`config.mk`:
```
export PLATFORM = asap7
export DESIGN_NAME = spike_reconstructor_flat
export DESIGN_NICKNAME = d
export VERILOG_FILES = /design/src/rtl/spike_reconstructor_pkg.sv /design/src/rtl/spike_reconstructor_if.sv /design/src/rtl/spike_reconstructor_sat_counter.sv /design/src/rtl/spike_reconstructor.sv /design/src/flat_wrapper.sv
export SDC_FILE = /design/constraint.sdc
export NUM_CORES = 1
export LEC_CHECK = 0
export ABC_AREA = 1
export BUFFER_PORTS_ARGS = -buffer_cell BUFx2_ASAP7_75t_R
export CORE_MARGIN = 0.75
export CORE_UTILIZATION = 53
export CORNER = WC
export CTS_CLUSTER_SIZE = 28
export DETAILED_ROUTE_END_ITERATION = 8
export GPL_ROUTABILITY_DRIVEN = 0
export PLACE_DENSITY = 0.77
export SLEW_MARGIN = 10
export SYNTH_ARGS = -nofsm -noshare
export SYNTH_HDL_FRONTEND = slang
export SYNTH_SLANG_ARGS = --single-unit
```
`constraint.sdc`:
```
# times in ps, capacitances in fF
create_clock -name clk -period 490 [get_ports clk]
set_clock_uncertainty 15 [all_clocks]
set_input_delay 98 -clock clk [delete_from_list [all_inputs] [get_ports clk]]
set_output_delay 98 -clock clk [all_outputs]
set_load 1 [all_outputs]
```
`src/rtl/spike_reconstructor_pkg.sv`:
```
// Purpose: shared spike codes, FSM state encoding and width defaults for the
//          spike reconstructor and its companion delta encoder.
// Latency/backpressure: n/a (types and constants only).
// Contents: DATA_W_DEF, CNT_W_DEF, spike_e, state_e.
package spike_reconstructor_pkg;

    localparam int DATA_W_DEF = 4;
    localparam int CNT_W_DEF  = 8;

    // 2-bit spike code as emitted by the delta encoder.
    typedef enum logic [1:0] {
        SPK_NONE = 2'b00,
        SPK_ON   = 2'b01,
        SPK_OFF  = 2'b10,
        SPK_ILL  = 2'b11
    } spike_e;

    typedef enum logic {
        ST_IDLE = 1'b0,
        ST_RUN  = 1'b1
    } state_e;

endpackage

```
`src/rtl/spike_reconstructor_if.sv`:
```
// Purpose: bundles the spike input, control inputs and reconstruction outputs.
// Latency: n/a (wires only). Backpressure: none, spikes are fire-and-forget.
// Modports: master drives spike/control and observes results; slave is the reconstructor.
interface spike_reconstructor_if
    import spike_reconstructor_pkg::*;
#(
    parameter int DATA_W = DATA_W_DEF,
    parameter int CNT_W  = CNT_W_DEF
);
    logic              spike_valid;
    logic [1:0]        spike;
    logic [DATA_W-1:0] threshold;
    logic [DATA_W-1:0] baseline;
    logic              load;
    logic [CNT_W-1:0]  leak_period;

    logic [DATA_W-1:0] recon;
    logic              recon_valid;
    logic              sat;
    logic              err;
    logic [CNT_W-1:0]  on_count;
    logic [CNT_W-1:0]  off_count;

    modport master (
        output spike_valid, spike, threshold, baseline, load, leak_period,
        input  recon, recon_valid, sat, err, on_count, off_count
    );

    modport slave (
        input  spike_valid, spike, threshold, baseline, load, leak_period,
        output recon, recon_valid, sat, err, on_count, off_count
    );
endinterface

```
`src/rtl/spike_reconstructor_sat_counter.sv`:
```
// Purpose: W-bit up counter that sticks at all-ones; clear has priority over increment.
// Latency: count visible one clock after inc/clr. Backpressure: none.
// Ports: clk, rst_n, clr, inc in; cnt out.
module sat_counter #(
    parameter int W = 8
) (
    input  logic         clk,
    input  logic         rst_n,
    input  logic         clr,
    input  logic         inc,
    output logic [W-1:0] cnt
);
    logic [W-1:0] cnt_q;
    logic [W-1:0] cnt_d;

    always_comb begin
        cnt_d = cnt_q;
        if (clr) begin
            cnt_d = '0;
        end else if (inc && (cnt_q != {W{1'b1}})) begin
            cnt_d = cnt_q + W'(1);
        end
    end

    always_ff @(posedge clk or negedge rst_n) begin
        if (!rst_n) begin
            cnt_q <= '0;
        end else begin
            cnt_q <= cnt_d;
        end
    end

    assign cnt = cnt_q;
endmodule

```
`src/rtl/spike_reconstructor.sv`:
```
// Purpose: rebuilds a sample stream from on/off delta spikes, with leak back to baseline.
// Latency: 1 clock, spike sampled on an edge is reflected in recon/recon_valid after that edge.
// Backpressure: none; every spike is consumed in the cycle it is presented.
// Ports: clk, rst_n plain; bus (slave modport) carries spike/control in and recon/status out.
module spike_reconstructor
    import spike_reconstructor_pkg::*;
#(
    parameter int DATA_W = DATA_W_DEF,
    parameter int CNT_W  = CNT_W_DEF
) (
    input  logic                  clk,
    input  logic                  rst_n,
    spike_reconstructor_if.slave  bus
);
    localparam logic [DATA_W:0] MAX_EXT = {1'b0, {DATA_W{1'b1}}};

    // ---------------- FSM ----------------
    state_e state_q;
    state_e state_d;
    logic   run_en;

    always_ff @(posedge clk or negedge rst_n) begin
        if (!rst_n) begin
            state_q <= ST_IDLE;
        end else begin
            state_q <= state_d;
        end
    end

    // load is the only way in and RUN is never left except by reset.
    always_comb begin
        state_d = state_q;
        if (bus.load) begin
            state_d = ST_RUN;
        end
    end

    always_comb begin
        run_en = (state_q == ST_RUN);
    end

    // ---------------- spike decode ----------------
    logic spk_ill;
    logic acc_on;
    logic acc_off;
    logic idle_run;
    logic leak_hit;
    logic leak_clr;
    logic leak_inc;

    logic [CNT_W-1:0] on_cnt;
    logic [CNT_W-1:0] off_cnt;
    logic [CNT_W-1:0] leak_cnt;

    always_comb begin
        spk_ill  = bus.spike_valid && (bus.spike == SPK_ILL);
        // load shadows any same-cycle spike: it is neither applied nor counted.
        acc_on   = run_en && !bus.load && bus.spike_valid && (bus.spike == SPK_ON);
        acc_off  = run_en && !bus.load && bus.spike_valid && (bus.spike == SPK_OFF);
        idle_run = run_en && !bus.load && !acc_on && !acc_off;
        // >= rather than == so a shortened leak_period fires on the next compare
        // instead of waiting for the saturated counter.
        leak_hit = idle_run && (bus.leak_period != '0) &&
                   (leak_cnt >= (bus.leak_period - CNT_W'(1)));
        leak_clr = bus.load || acc_on || acc_off || leak_hit;
        leak_inc = idle_run && !leak_hit;
    end

    sat_counter #(.W(CNT_W)) u_on_cnt (
        .clk   (clk),
        .rst_n (rst_n),
        .clr   (1'b0),
        .inc   (acc_on),
        .cnt   (on_cnt)
    );

    sat_counter #(.W(CNT_W)) u_off_cnt (
        .clk   (clk),
        .rst_n (rst_n),
        .clr   (1'b0),
        .inc   (acc_off),
        .cnt   (off_cnt)
    );

    sat_counter #(.W(CNT_W)) u_leak_cnt (
        .clk   (clk),
        .rst_n (rst_n),
        .clr   (leak_clr),
        .inc   (leak_inc),
        .cnt   (leak_cnt)
    );

    // ---------------- datapath ----------------
    logic [DATA_W-1:0] recon_q;
    logic [DATA_W-1:0] recon_d;
    logic              recon_valid_q;
    logic              recon_valid_d;
    logic              sat_q;
    logic              sat_d;
    logic              err_q;
    logic              err_d;

    logic [DATA_W:0]   sum_up;
    logic [DATA_W:0]   diff_dn;
    logic              up_clip;
    logic              dn_clip;
    logic [DATA_W-1:0] recon_up;
    logic [DATA_W-1:0] recon_dn;
    logic [DATA_W-1:0] recon_leak;

    always_comb begin
        // One extra bit holds the carry of recon + threshold + 1.
        sum_up   = {1'b0, recon_q} + {1'b0, bus.threshold} + (DATA_W+1)'(1);
        up_clip  = (sum_up > MAX_EXT);
        recon_up = up_clip ? {DATA_W{1'b1}} : sum_up[DATA_W-1:0];

        // The true difference lies in [-2^DATA_W, 2^DATA_W-1], so the extra MSB
        // is exactly the sign of a DATA_W+1 bit two's-complement result.
        diff_dn  = {1'b0, recon_q} - {1'b0, bus.threshold} - (DATA_W+1)'(1);
        dn_clip  = diff_dn[DATA_W];
        recon_dn = dn_clip ? '0 : diff_dn[DATA_W-1:0];

        if (recon_q > bus.baseline) begin
            recon_leak = recon_q - DATA_W'(1);
        end else if (recon_q < bus.baseline) begin
            recon_leak = recon_q + DATA_W'(1);
        end else begin
            recon_leak = recon_q;
        end
    end

    always_comb begin
        recon_d       = recon_q;
        recon_valid_d = 1'b0;
        sat_d         = sat_q;
        err_d         = err_q | spk_ill;

        if (bus.load) begin
            recon_d = bus.baseline;
        end else if (acc_on) begin
            recon_d       = recon_up;
            recon_valid_d = (recon_up != recon_q);
            sat_d         = sat_q | up_clip;
        end else if (acc_off) begin
            recon_d       = recon_dn;
            recon_valid_d = (recon_dn != recon_q);
            sat_d         = sat_q | dn_clip;
        end else if (leak_hit) begin
            recon_d       = recon_leak;
            recon_valid_d = (recon_leak != recon_q);
        end
    end

    always_ff @(posedge clk or negedge rst_n) begin
        if (!rst_n) begin
            recon_q       <= '0;
            recon_valid_q <= 1'b0;
            sat_q         <= 1'b0;
            err_q         <= 1'b0;
        end else begin
            recon_q       <= recon_d;
            recon_valid_q <= recon_valid_d;
            sat_q         <= sat_d;
            err_q         <= err_d;
        end
    end

    assign bus.recon       = recon_q;
    assign bus.recon_valid = recon_valid_q;
    assign bus.sat         = sat_q;
    assign bus.err         = err_q;
    assign bus.on_count    = on_cnt;
    assign bus.off_count   = off_cnt;
endmodule

```
`src/flat_wrapper.sv`:
```
// flat-port wrapper written by rule: the top's interface ports become plain ports
module spike_reconstructor_flat import spike_reconstructor_pkg::*;
#(
    parameter int DATA_W = DATA_W_DEF,
    parameter int CNT_W  = CNT_W_DEF
)
  (clk, rst_n, bus_spike_valid, bus_spike, bus_threshold, bus_baseline, bus_load, bus_leak_period, bus_recon, bus_recon_valid, bus_sat, bus_err, bus_on_count, bus_off_count);
  spike_reconstructor_if #(.DATA_W(DATA_W), .CNT_W(CNT_W)) bus_i ();
  input  logic clk;
  input  logic rst_n;
  input wire logic [$bits(bus_i.spike_valid)-1:0] bus_spike_valid;
  input wire logic [$bits(bus_i.spike)-1:0] bus_spike;
  input wire logic [$bits(bus_i.threshold)-1:0] bus_threshold;
  input wire logic [$bits(bus_i.baseline)-1:0] bus_baseline;
  input wire logic [$bits(bus_i.load)-1:0] bus_load;
  input wire logic [$bits(bus_i.leak_period)-1:0] bus_leak_period;
  output wire logic [$bits(bus_i.recon)-1:0] bus_recon;
  output wire logic [$bits(bus_i.recon_valid)-1:0] bus_recon_valid;
  output wire logic [$bits(bus_i.sat)-1:0] bus_sat;
  output wire logic [$bits(bus_i.err)-1:0] bus_err;
  output wire logic [$bits(bus_i.on_count)-1:0] bus_on_count;
  output wire logic [$bits(bus_i.off_count)-1:0] bus_off_count;
  assign bus_i.spike_valid = bus_spike_valid;
  assign bus_i.spike = bus_spike;
  assign bus_i.threshold = bus_threshold;
  assign bus_i.baseline = bus_baseline;
  assign bus_i.load = bus_load;
  assign bus_i.leak_period = bus_leak_period;
  assign bus_recon = bus_i.recon;
  assign bus_recon_valid = bus_i.recon_valid;
  assign bus_sat = bus_i.sat;
  assign bus_err = bus_i.err;
  assign bus_on_count = bus_i.on_count;
  assign bus_off_count = bus_i.off_count;
  spike_reconstructor #(.DATA_W(DATA_W), .CNT_W(CNT_W)) u_core (.clk(clk), .rst_n(rst_n), .bus(bus_i));
endmodule
```
==> qor.yml, run 1 <==
placement:
  pre_cts_ws_ps: -56.9
  detailed_place.area_um2: 49.8
  dp_cells: 507
  io_buffer_count: 44
  dp_hpwl_um: 613
power:
  combPwrFrac: 0.571
  power_mw: 0.255
  peakVddDrop_mv: 1.48
  powerDensity_nw_per_um2: 5040
  pwr-share-clk: 0.136
  p_sw_mw: 0.104
  leakagePower_nw: 530
  power_frac_seq: 0.294
  sw_frac_of_total: 0.407
  p_int_mw: 0.151
logic_synthesis:
  netlist_top_cells_area: "DFFASRHQNx1 (30%), XOR2x2 (9.2%), OAI21x1 (7.6%)"
  synthCells: 326
  synth.avg_cell_area_um2: 0.123
  ys_seq_elements: 32
  seq_area_frac_synth: 0.304
  synth.distinct_cells: 33
  synth_area_um2: 39.9
  yosys_warnings: 1
  synth.most_common_cell: "INVx1"
  synth_top_area_frac: 0.304
  synth_flop_cell: "DFFASRHQNx1"
  synth_top_cell_by_area: "DFFASRHQNx1"
  synth-async-reset-ratio: 1.00
  synth_common_cells: "INVx1 (59), NAND2x1 (34), DFFASRHQNx1 (32), NOR2x1 (32), OAI21x1 (26)"
grt:
  grt_start_max_net_pins: 33
  grt_pass1_wl_um: 1240
  gr-usage-all-layers: 0.0923
  grt_pass1_vias: 2892
  gr-total-overflow: 0
timing:
  post-route-period-util: 1.07
  rsz0062_at_grt: "true"
  layout_setup_ws_ps: -32.9
  finalMaxSlewViolations: 0
  tns_ps: -97.9
  hold_violations: 0
  setup_violations: 5
  fmax_mhz: 1910
  maxSlewHeadroom: 0.320
  tightestPinTransition_ps: 217
  holdWs_ps: 25.4
  fin_crit_ps: 523
clock_tree:
  clockBufferDepth: 2
  clkLatencyLatePin_ps: 79
  cts_root_buffer: "BUFx2"
  htree_levels: 2
  clock_sinks: 32
  cts_tree: "built"
  path_clk_slew_ps: 57
  cts_buffers: 5
setup_path:
  worstPathMaxFanout: 3
  worstPathRequired_ps: 532
  regToRegSetupSlack_ps: -33
  slowest_delay_ps: 114
  cp.arrival_ps: 564
  rr_worst_depth: 13
  cp.depth: 13
  path_common_cell: "OAI21x1"
  endpoint_kind: "flip-flop"
  startpoint_type: "flip-flop"
  worst-path-buf-inv: 3
  r2r-end: "u_core.bus.recon[0]"
  critPathTopFamily: "adder cells"
  timing.rr.start: "u_core.bus.recon[0]"
  cp_slowest_cell: "DFFASRHQNx1"
  criticalPathCategory: "reg2reg"
  path_cells: "BUFx3, INVx6, NAND2x2, FAx1, FAx1, MAJx2, INVx2, NAND2x1, OA21x2, OAI21x1, OAI21x1, AO21x1, OAI21x1"
floorplanning:
  core-area_um2: 72.3
  io_pins: 45
  die_w_um: 10.2
  die_area_um2: 104
  fp.dieH_um: 10.2
  core.rowCount: 31
  initial_core_util: 0.552
route:
  postRouteAntennaNets: 0
  vias: 3026
  first_pass_iters: 3
  post_drt_wl_per_cell_um: 1.38
  remaining_drc_errors: 0
  vias_per_cell: 5.85
  wl_um: 713
  drtIter0Drc: 51
min_path:
  hold_path.class: "in2reg"
  holdPathEnd: "u_core.bus.err"
  hold_start: "bus_spike_valid"
  whs_path_depth: 2
finish:
  diodes: 0
  syn_to_final_growth_pct: 26.7
  utilization: 0.700
  fin_nets: 480
  final_cells: 517
  finalInstanceArea_um2: 50.6
  fillers: 438
  layout-drive-gt1-share: 0.393
run:
  cap_violations: 0
run_status:
  violations: "negative setup slack"
  outcome: "complete, but fails checks"
==> metal layers <==
layer / track usage / vias up / routed length [um]
M7: 0 / - / 0
M6: 0 / 0 / 0
M5: 0.0185 / 0 / 14
M4: 0.0282 / 26 / 72
M3: 0.197 / 160 / 365
M2: 0.203 / 1617 / 261
M1: - / 1223 / -
==> timing repair <==
action	in CTS	in global routing
hold buffers	0	0
pin swaps	9	0
endpoints found under the hold margin	0	0
setup buffers	2	0
gates resized for setup	0	1
endpoints found under the setup margin	5	6
==> cell type report <==
cell class	count	area [um2]	area share
inverters	66	3.19	0.0631
repair buffers	97	7.16	0.141
flip-flops and latches	32	12.1	0.240
multi-input cells	220	24.3	0.480
clock inverters	3	0.277	0.00547
tie cells	32	1.40	0.0277
well taps	62	1.81	0.0357
clock buffers	5	0.365	0.00720
==> cell families after synthesis <==
| logic type | after synthesis | synth area share |
|---|---|---|
| AOI/OAI and AO/OA | 66 | 0.179 |
| adders and majority gates | 6 | 0.0270 |
| DFF | 32 | 0.304 |
| buffers and inverters | 73 | 0.0891 |
| other | 1 | 0.00109 |
| and+or+nand+nor | 123 | 0.300 |
| xor gates and xnor gates | 25 | 0.101 |
==> worst max-delay path by stage <==
stage,start,to,slack [ps]
after floorplan,u_core.bus.recon[1],u_core.bus.recon_valid,-43
after CTS,u_core.bus.recon[0],u_core.bus.recon[0],-32
after detailed placement,bus_threshold[0],u_core.bus.recon_valid,-57
final,u_core.bus.recon[0],u_core.bus.recon[0],-33
after global routing,u_core.bus.recon[0],u_core.bus.recon[0],-50
after global placement,bus_threshold[0],u_core.bus.recon_valid,-47
==> cells in the final DEF (no fill, tap or decap), types with 2 or more instances in the layout <==
cell           n
OR2x2          4
XOR2x2        23
NAND3x1        6
FAx1           4
OR3x1          5
BUFx2        100
AOI21x1       12
AO21x1        21
NOR2x2         3
INVx2          8
NOR2x1        32
AND4x2         3
INVx3          3
NAND2x1       33
NAND2x2        2
OA21x2         3
DFFASRHQNx1   32
INVx6          2
MAJx2          2
NOR3x1         2
INVx1         54
AND3x1        11
OAI21x1       26
AND2x4         5
TIEHIx1       32
AND2x2        16
==> power groups by stage <==
stage / combinational, mW / clock [mW] / sequential [mW]
after floorplan: 0.105 / 0 / 0.0778
after global placement: 0.142 / 0 / 0.0768
after detailed placement: 0.144 / 0 / 0.0772
after CTS: 0.146 / 0.0352 / 0.0752
after global routing: 0.154 / 0.0371 / 0.0759
final: 0.146 / 0.0346 / 0.0750
==> state kept, by name, indices dropped and copies added, names as in the netlist <==
| signal | cells |
|---|---|
| u_core.bus.recon | 4 |
| u_core.u_leak_cnt.cnt | 8 |
| u_core.run_en | 1 |
| u_core.u_off_cnt.cnt | 8 |
| u_core.bus.recon_valid | 1 |
| u_core.u_on_cnt.cnt | 8 |
| u_core.bus.err | 1 |
| u_core.bus.sat | 1 |
(Power assumes the default switching activity.)
==> run 2, diff against run 1 <==
--- a/config.mk
+++ b/config.mk
@@ -8,12 +8,12 @@
 export ABC_AREA = 1
 export BUFFER_PORTS_ARGS = -buffer_cell BUFx2_ASAP7_75t_R
 export CORE_MARGIN = 0.75
-export CORE_UTILIZATION = 53
+export CORE_UTILIZATION = 50
 export CORNER = WC
 export CTS_CLUSTER_SIZE = 28
 export DETAILED_ROUTE_END_ITERATION = 8
 export GPL_ROUTABILITY_DRIVEN = 0
-export PLACE_DENSITY = 0.77
+export PLACE_DENSITY = 0.73
 export SLEW_MARGIN = 10
 export SYNTH_ARGS = -nofsm -noshare
 export SYNTH_HDL_FRONTEND = slang
==> run 2 against run 1 <==
  * The run still ends with negative setup slack unresolved
  * Count of clock-buffer cells in the layout is the same
  * Fmax is 0.73% higher
  * Power up 1.1%
  * Routed wire length rose by 3.8%
  * Non-clock buffer count up 2
  * Sequential cell count stayed put
  * Clock power increased by 1%
  * Sequential power is 0.5% higher
  * Register-to-register slack better by 4 ps
  * Worst hold slack worse by 2.5 ps
==> qor.yml, run 2 (synthesized netlist as in run 1, its figures left out) <==
route:
  drtIter0Drc: 33  # -35%
  first_pass_iters: 2  # -1
  postRouteAntennaNets: 0  # unchanged
  post_drt_wl_per_cell_um: 1.42  # +3.0%
  vias_per_cell: 5.88  # +0.54%
  wl_m3_um: 374  # +2.5%
  wl_m2_um: 279  # +6.9%
  vias: 3066  # +1.3%
  wl_um: 740  # +3.8%
  remaining_drc_errors: 0  # unchanged
  dr_wl_m4_um: 68  # -5.6%
floorplanning:
  fp.dieH_um: 10.4  # +2.5%
  io_pins: 45  # unchanged
  core.rowCount: 32  # +3.2%
  core-area_um2: 77.0  # +6.5%
  initial_core_util: 0.519  # -0.0335
  die_area_um2: 109  # +5.1%
  die_w_um: 10.4  # +2.5%
setup_path:
  cp.arrival_ps: 557  # -8 ps
  regToRegSetupSlack_ps: -29  # +4 ps
  path_cells: "BUFx3, NAND2x2, FAx1, INVx1, FAx1, MAJx2, BUFx6f, NAND2x1, XOR2x2, AO21x1, OAI21x1, AO21x1"
  worst-path-buf-inv: 3  # unchanged
  endpoint_kind: "flip-flop"
  crit_path_start: "u_core.bus.recon[0]"
  slowest_delay_ps: 98  # -15 ps
  startpoint_type: "flip-flop"
  critPathTopFamily: "adder cells"
  worstPathRequired_ps: 527  # -4 ps
  timing.rr.start: "u_core.bus.recon[0]"
  criticalPathCategory: "reg2reg"
  worstPathMaxFanout: 3  # unchanged
  cp_slowest_cell: "DFFASRHQNx1"
placement:
  dp_cells: 506  # -0.20%
  dp_hpwl_um: 609  # -0.65%
  detailed_place.area_um2: 49.7  # -0.26%
  io_buffer_count: 44  # unchanged
  pre_cts_ws_ps: -66.6  # -9.74 ps
finish:
  utilization: 0.664  # -0.0358
  final_common_cell: "BUFx2"
  fin_nets: 482  # +0.42%
  finalInstanceArea_um2: 51.1  # +1.0%
  mostFrequentLayoutCells: "BUFx2 (98), INVx1 (53), NOR2x1 (32), DFFASRHQNx1 (32), TIEHIx1 (32)"
  layout-drive-gt1-share: 0.405  # +0.0114
  diodes: 0  # unchanged
  syn_to_final_growth_pct: 28.0
  final_cells: 521  # +0.77%
clock_tree:
  cts_buffers: 5  # unchanged
  htree_levels: 2  # unchanged
  clockBufferDepth: 2  # unchanged
  clock_sinks: 32  # unchanged
  cts_tree: "built"
  cts_root_buffer: "BUFx2"
  clkLatencyLatePin_ps: 81  # +2 ps
  path_clk_slew_ps: 59  # +2 ps
grt:
  gr-usage-all-layers: 0.0860  # -0.00632
  gr-total-overflow: 0  # unchanged
  grt_pass1_wl_um: 1240  # +0.65%
  grt_pass1_vias: 3031  # +4.8%
  grt_start_max_net_pins: 33  # unchanged
timing:
  fin_crit_ps: 519  # -3.79 ps
  setup_violations: 4  # -1
  hold_violations: 0  # unchanged
  finalMaxSlewViolations: 0  # unchanged
  maxSlewHeadroom: 0.309  # -0.0113
  fmax_mhz: 1930  # +0.73%
  rsz0062_at_grt: "true"
  layout_setup_ws_ps: -29.1  # +3.79 ps
  post-route-period-util: 1.06  # -0.00774
  tightestPinTransition_ps: 221  # +3.63 ps
run_status:
  violations: "negative setup slack"
  outcome: "complete, but fails checks"
power:
  peakVddDrop_mv: 1.86  # +26%
  leakagePower_nw: 541  # +2.0%
  powerDensity_nw_per_um2: 5050  # about the same
run:
  cap_violations: 0  # unchanged
min_path:
  hold_start: "bus_spike_valid"
  hold_path.class: "in2reg"
[run 2: cell count changes in the layout (fill, tap and decap cells not counted)]
cell	before	now
INVx1	54	53
BUFx2	100	98
INVx2	8	9
NAND2x2	2	5
NAND2x1	33	30
BUFx3	1	4
BUFx6f	1	2
[run 2: power breakdown]
group | internal (mW) | switching, mW
sequential | 0.0664 | 0.00888
clock | 0.0110 | 0.0240
combinational | 0.0748 | 0.0723
total | 0.152 | 0.105
[run 2: final timing paths]
kind	end	cells past startpoint
max	u_core.bus.recon_valid	12
min	u_core.bus.err	2
max reg2reg	u_core.bus.recon_valid	12
min reg2reg	u_core.bus.sat	2
max in group asynchronous	u_core.u_leak_cnt.cnt[7]	1
min in group asynchronous	u_core.bus.err	1
[run 2: layout make-up]
type / count / area [um2]
fill: 451 / 25.9
tap: 64 / 1.87
tie: 32 / 1.40
clock inverter: 3 / 0.277
multi-input combinational: 220 / 24.5
inverter: 66 / 3.21
sequential: 32 / 12.1
clock buffer: 5 / 0.365
timing repair buffer: 99 / 7.42
[run 2: worst reg2reg max path, stage by stage (launching register included)]
cell and delay, ps:
DFFASRHQNx1 98, BUFx3 45, NAND2x2 21, FAx1 25, INVx1 26, FAx1 35, MAJx2 56, BUFx6f 30
NAND2x1 22, XOR2x2 47, AO21x1 35, OAI21x1 13, AO21x1 25
[run 2: through the flow]
step / power [mW] / hold WS, ps / TNS (ps)
after floorplan: 0.183 / 54.8 / -98.2
after global placement: 0.218 / 83.9 / -221
after detailed placement: 0.220 / 84.4 / -310
after CTS: 0.258 / 20.5 / -71.7
after global routing: 0.270 / 17.1 / -167
final: 0.258 / 22.9 / -70.8
[run 2: per-layer routing]
layer  track usage  share of wire  vias up
M6               0              0        0
M5          0.0200          0.024        0
M4          0.0292          0.092       26
M1               -              -     1226
M7               0              0        -
M2           0.189           0.38     1657
M3           0.179           0.51      157
[run 2: timing repair]
action,4_1_cts,5_1_grt
hold buffers,0,0
setup endpoints to repair,4,6
pin swaps,7,7
setup buffers,4,4
resized for setup,5,2
==> run 3, diff against run 2 <==
--- a/config.mk
+++ b/config.mk
@@ -5,7 +5,6 @@
 export SDC_FILE = /design/constraint.sdc
 export NUM_CORES = 1
 export LEC_CHECK = 0
-export ABC_AREA = 1
 export BUFFER_PORTS_ARGS = -buffer_cell BUFx2_ASAP7_75t_R
 export CORE_MARGIN = 0.75
 export CORE_UTILIZATION = 50
@@ -13,8 +12,8 @@
 export CTS_CLUSTER_SIZE = 28
 export DETAILED_ROUTE_END_ITERATION = 8
 export GPL_ROUTABILITY_DRIVEN = 0
-export PLACE_DENSITY = 0.73
-export SLEW_MARGIN = 10
+export PLACE_DENSITY = 0.74
+export SLEW_MARGIN = 20
 export SYNTH_ARGS = -nofsm -noshare
 export SYNTH_HDL_FRONTEND = slang
 export SYNTH_SLANG_ARGS = --single-unit
==> run 3 against run 2 <==
  * The run still ends with negative setup slack unresolved
  * First-iteration DRC count did not move
  * Fmax fell by 7.0%
  * Via count fell by 5.6%
  * Design area fell by 10%
  * Register-to-register slack got worse by 39 ps
  * Worst hold slack improved by 12 ps
  * Power rose by 2.3%
  * Synthesized cell count fell by 17%
  * Global-route usage rose by 0.68 points
  * Die area fell by 9.8%
  * Sequential power rose by 6.1%
  * Critical path type unchanged
  * Largest power group unchanged
==> qor.yml, run 3 <==
run_status:
  outcome: "complete, but fails checks"
  violations: "negative setup slack"
logic_synthesis:
  synth-simple-area-share: 0.250  # -0.0492
  synthXorXnorAreaFrac: 0.0910  # -0.00971
  synth.most_common_cell: "INVx1"
  synth.distinct_cells: 34  # +3.0%
  netlist_top_cells_area: "DFFASRHQNx1 (34%), XNOR2x2 (6.8%), INVx1 (5.7%)"
  synth_flop_cell: "DFFASRHQNx1"
  synth_area_um2: 35.4  # -11%
  synth_comb_area_leader: "simple AND/OR/NAND/NOR gates"
  synth_common_cells: "INVx1 (46), DFFASRHQNx1 (32), OR3x1 (19)"
  synth_top_cell_by_area: "DFFASRHQNx1"
  yosys.area_share.adder: 0.0342  # +0.00718
  ys_seq_elements: 32  # unchanged
  synth_top_area_frac: 0.343  # +0.0390
  synthCells: 272  # -17%
  synth-async-reset-ratio: 1.00  # unchanged
  synth_compound_area_frac: 0.204  # +0.0250
  yosys_warnings: 1  # unchanged
  seq_area_frac_synth: 0.343  # +0.0390
  synth.avg_cell_area_um2: 0.130  # +6.2%
route:
  drtIter0Drc: 33  # unchanged
  remaining_drc_errors: 0  # unchanged
  vias_per_cell: 6.33  # +7.6%
  post_drt_wl_per_cell_um: 1.51  # +6.3%
  vias: 2893  # -5.6%
  dr_wl_m4_um: 77  # +13%
  wl_m2_um: 255  # -8.6%
  wl_um: 690  # -6.8%
  first_pass_iters: 4  # +2
  postRouteAntennaNets: 0  # unchanged
  wl_m3_um: 337  # -9.9%
floorplanning:
  core.rowCount: 30  # -6.3%
  die_w_um: 9.91  # -5.0%
  initial_core_util: 0.522  # +0.00321
  fp.dieH_um: 9.91  # -5.0%
  core-area_um2: 67.8  # -12%
  io_pins: 45  # unchanged
  die_area_um2: 98.3  # -9.8%
grt:
  gr-usage-all-layers: 0.0928  # +0.00679
  grt_pass1_wl_um: 1190  # -4.2%
  gr-total-overflow: 0  # unchanged
  grt_start_max_net_pins: 33  # unchanged
  grt_pass1_vias: 2776  # -8.4%
finish:
  mostFrequentLayoutCells: "BUFx2 (89), INVx1 (44), DFFASRHQNx1 (32), TIEHIx1 (32), OR3x1 (19)"
  fillers: 398  # -12%
  fin_nets: 422  # -12%
  layout-drive-gt1-share: 0.438  # +0.0335
  syn_to_final_growth_pct: 29.7
  final_common_cell: "BUFx2"
  diodes: 0  # unchanged
power:
  peakVddDrop_mv: 1.65  # -12%
  leakagePower_nw: 463  # -14%
  powerDensity_nw_per_um2: 5750  # +14%
  power_mw: 0.264  # +2.3%
clock_tree:
  cts_tree: "built"
  cts_buffers: 5  # unchanged
  path_clk_slew_ps: 50  # -9 ps
  clockBufferDepth: 2  # unchanged
  hold_buffers: 0  # unchanged
  clock_sinks: 32  # unchanged
  cts_root_buffer: "BUFx2"
  htree_levels: 2  # unchanged
  clkLatencyLatePin_ps: 78  # -4 ps
timing:
  hold_violations: 0  # unchanged
  fin_crit_ps: 558  # +39.3 ps
  maxSlewHeadroom: 0.314  # +0.00454
  fmax_mhz: 1790  # -7.0%
  finalMaxSlewViolations: 0  # unchanged
  tns_ps: -244  # -173 ps
  rsz0062_at_grt: "true"
  layout_setup_ws_ps: -68.4  # -39.3 ps
  tightestPinTransition_ps: 220  # -1.45 ps
  post-route-period-util: 1.14  # +0.0802
  setup_violations: 5  # +1
min_path:
  hold_path.class: "in2async"
setup_path:
  path_cells: "INVx2, OR2x2, FAx1, INVx1, FAx1, BUFx3, XNOR2x2, AND3x1, OAI21x1, AO22x1, AO222x2"
  cp_slowest_cell: "DFFASRHQNx1"
  endpoint_kind: "flip-flop"
  worstPathRequired_ps: 547  # +20 ps
  startpoint_type: "flip-flop"
  path_common_cell: "FAx1"
  worstPathMaxFanout: 4  # +1
  criticalPathCategory: "reg2reg"
  slowest_delay_ps: 103  # +5 ps
  cp.arrival_ps: 616  # +59 ps
placement:
  io_buffer_count: 44  # unchanged
  dp_hpwl_um: 567  # -7.0%
run:
  cap_violations: 0  # unchanged
## run 3: cell count changes after synthesis, sizes merged, moves of 14 or more
cell,previous run,this run
XOR2,23,4
NAND2,35,17
OR3,5,19
NOR2,35,10
XNOR2,2,16
INV,66,46
## run 3: stage by stage
step                utilization  hold slack, ps  setup WS, ps  area, um2  instances
global route              0.677            36.0         -78.9       45.9        457
global placement          0.661            75.5         -75.1       44.8        446
finish                    0.677            34.4         -68.4       45.9        457
floorplan                     -            54.8         -99.2       36.9        303
CTS                       0.677            41.0         -64.5       45.9        456
detailed placement        0.661            76.4         -84.6       44.8        446
## run 3: where the power goes
part,total [mW],switching [mW],internal [mW],leakage [nW]
Combinational,0.143,0.0660,0.0768,372
Sequential,0.0800,0.0101,0.0698,78.8
Clock,0.0407,0.0212,0.0195,12.4
## run 3: final timing paths
kind / end / startpoint / slack [ps] / depth (start not counted)
max reg2reg: u_core.bus.recon_valid / u_core.bus.recon[0] / -68 / 11
max in group asynchronous: u_core.bus.recon_valid / rst_n / 367 / 1
max: u_core.bus.recon_valid / u_core.bus.recon[0] / -68 / 11
min reg2reg: u_core.u_off_cnt.cnt[7] / u_core.u_off_cnt.cnt[7] / 75 / 1
min: u_core.u_off_cnt.cnt[3] / rst_n / 34 / 1
min in group clk: u_core.bus.recon[1] / bus_baseline[1] / 44 / 3
## run 3: worst max-delay path: cells and delay by family, from the launching register on
family	cells	cell delay [ps]
compound gates	3	115
xor+xnor	1	43
fa+ha+maj	2	109
buf+inv	3	86
flops	1	103
simple gates	2	81
## run 3: area by class of cell
cell class	instances	area, um2	share of cell area
repair buffers	95	7.26	0.158
clock buffers	7	0.714	0.0156
clock inverters	1	0.0729	0.00159
flip-flops and latches	32	12.1	0.264
multi-input cells	184	20.5	0.447
well taps	60	1.75	0.0381
tie cells	32	1.40	0.0305
inverters	46	2.08	0.0454
## run 3: timing repair
action / in CTS / in global routing
setup buffers: 2 / 2
resized for setup: 3 / 2
endpoints found under the setup margin: 5 / 5
pin swaps: 2 / 7
## run 3: logic make-up after synthesis
logic type      after synthesis
compound gates               61
xor+xnor                     20
fa+ha+maj                     7
buf+inv                      55
flops                        32
other cells                   1
simple gates                 96
## run 3: per-layer routing
layer | vias to the layer above | track usage | share of wire
M7 | - | 0 | 0
M2 | 1538 | 0.212 | 0.37
M3 | 189 | 0.187 | 0.49
M5 | 0 | 0.0307 | 0.029
M1 | 1139 | - | -
M6 | 0 | 0 | 0
M4 | 27 | 0.0236 | 0.11
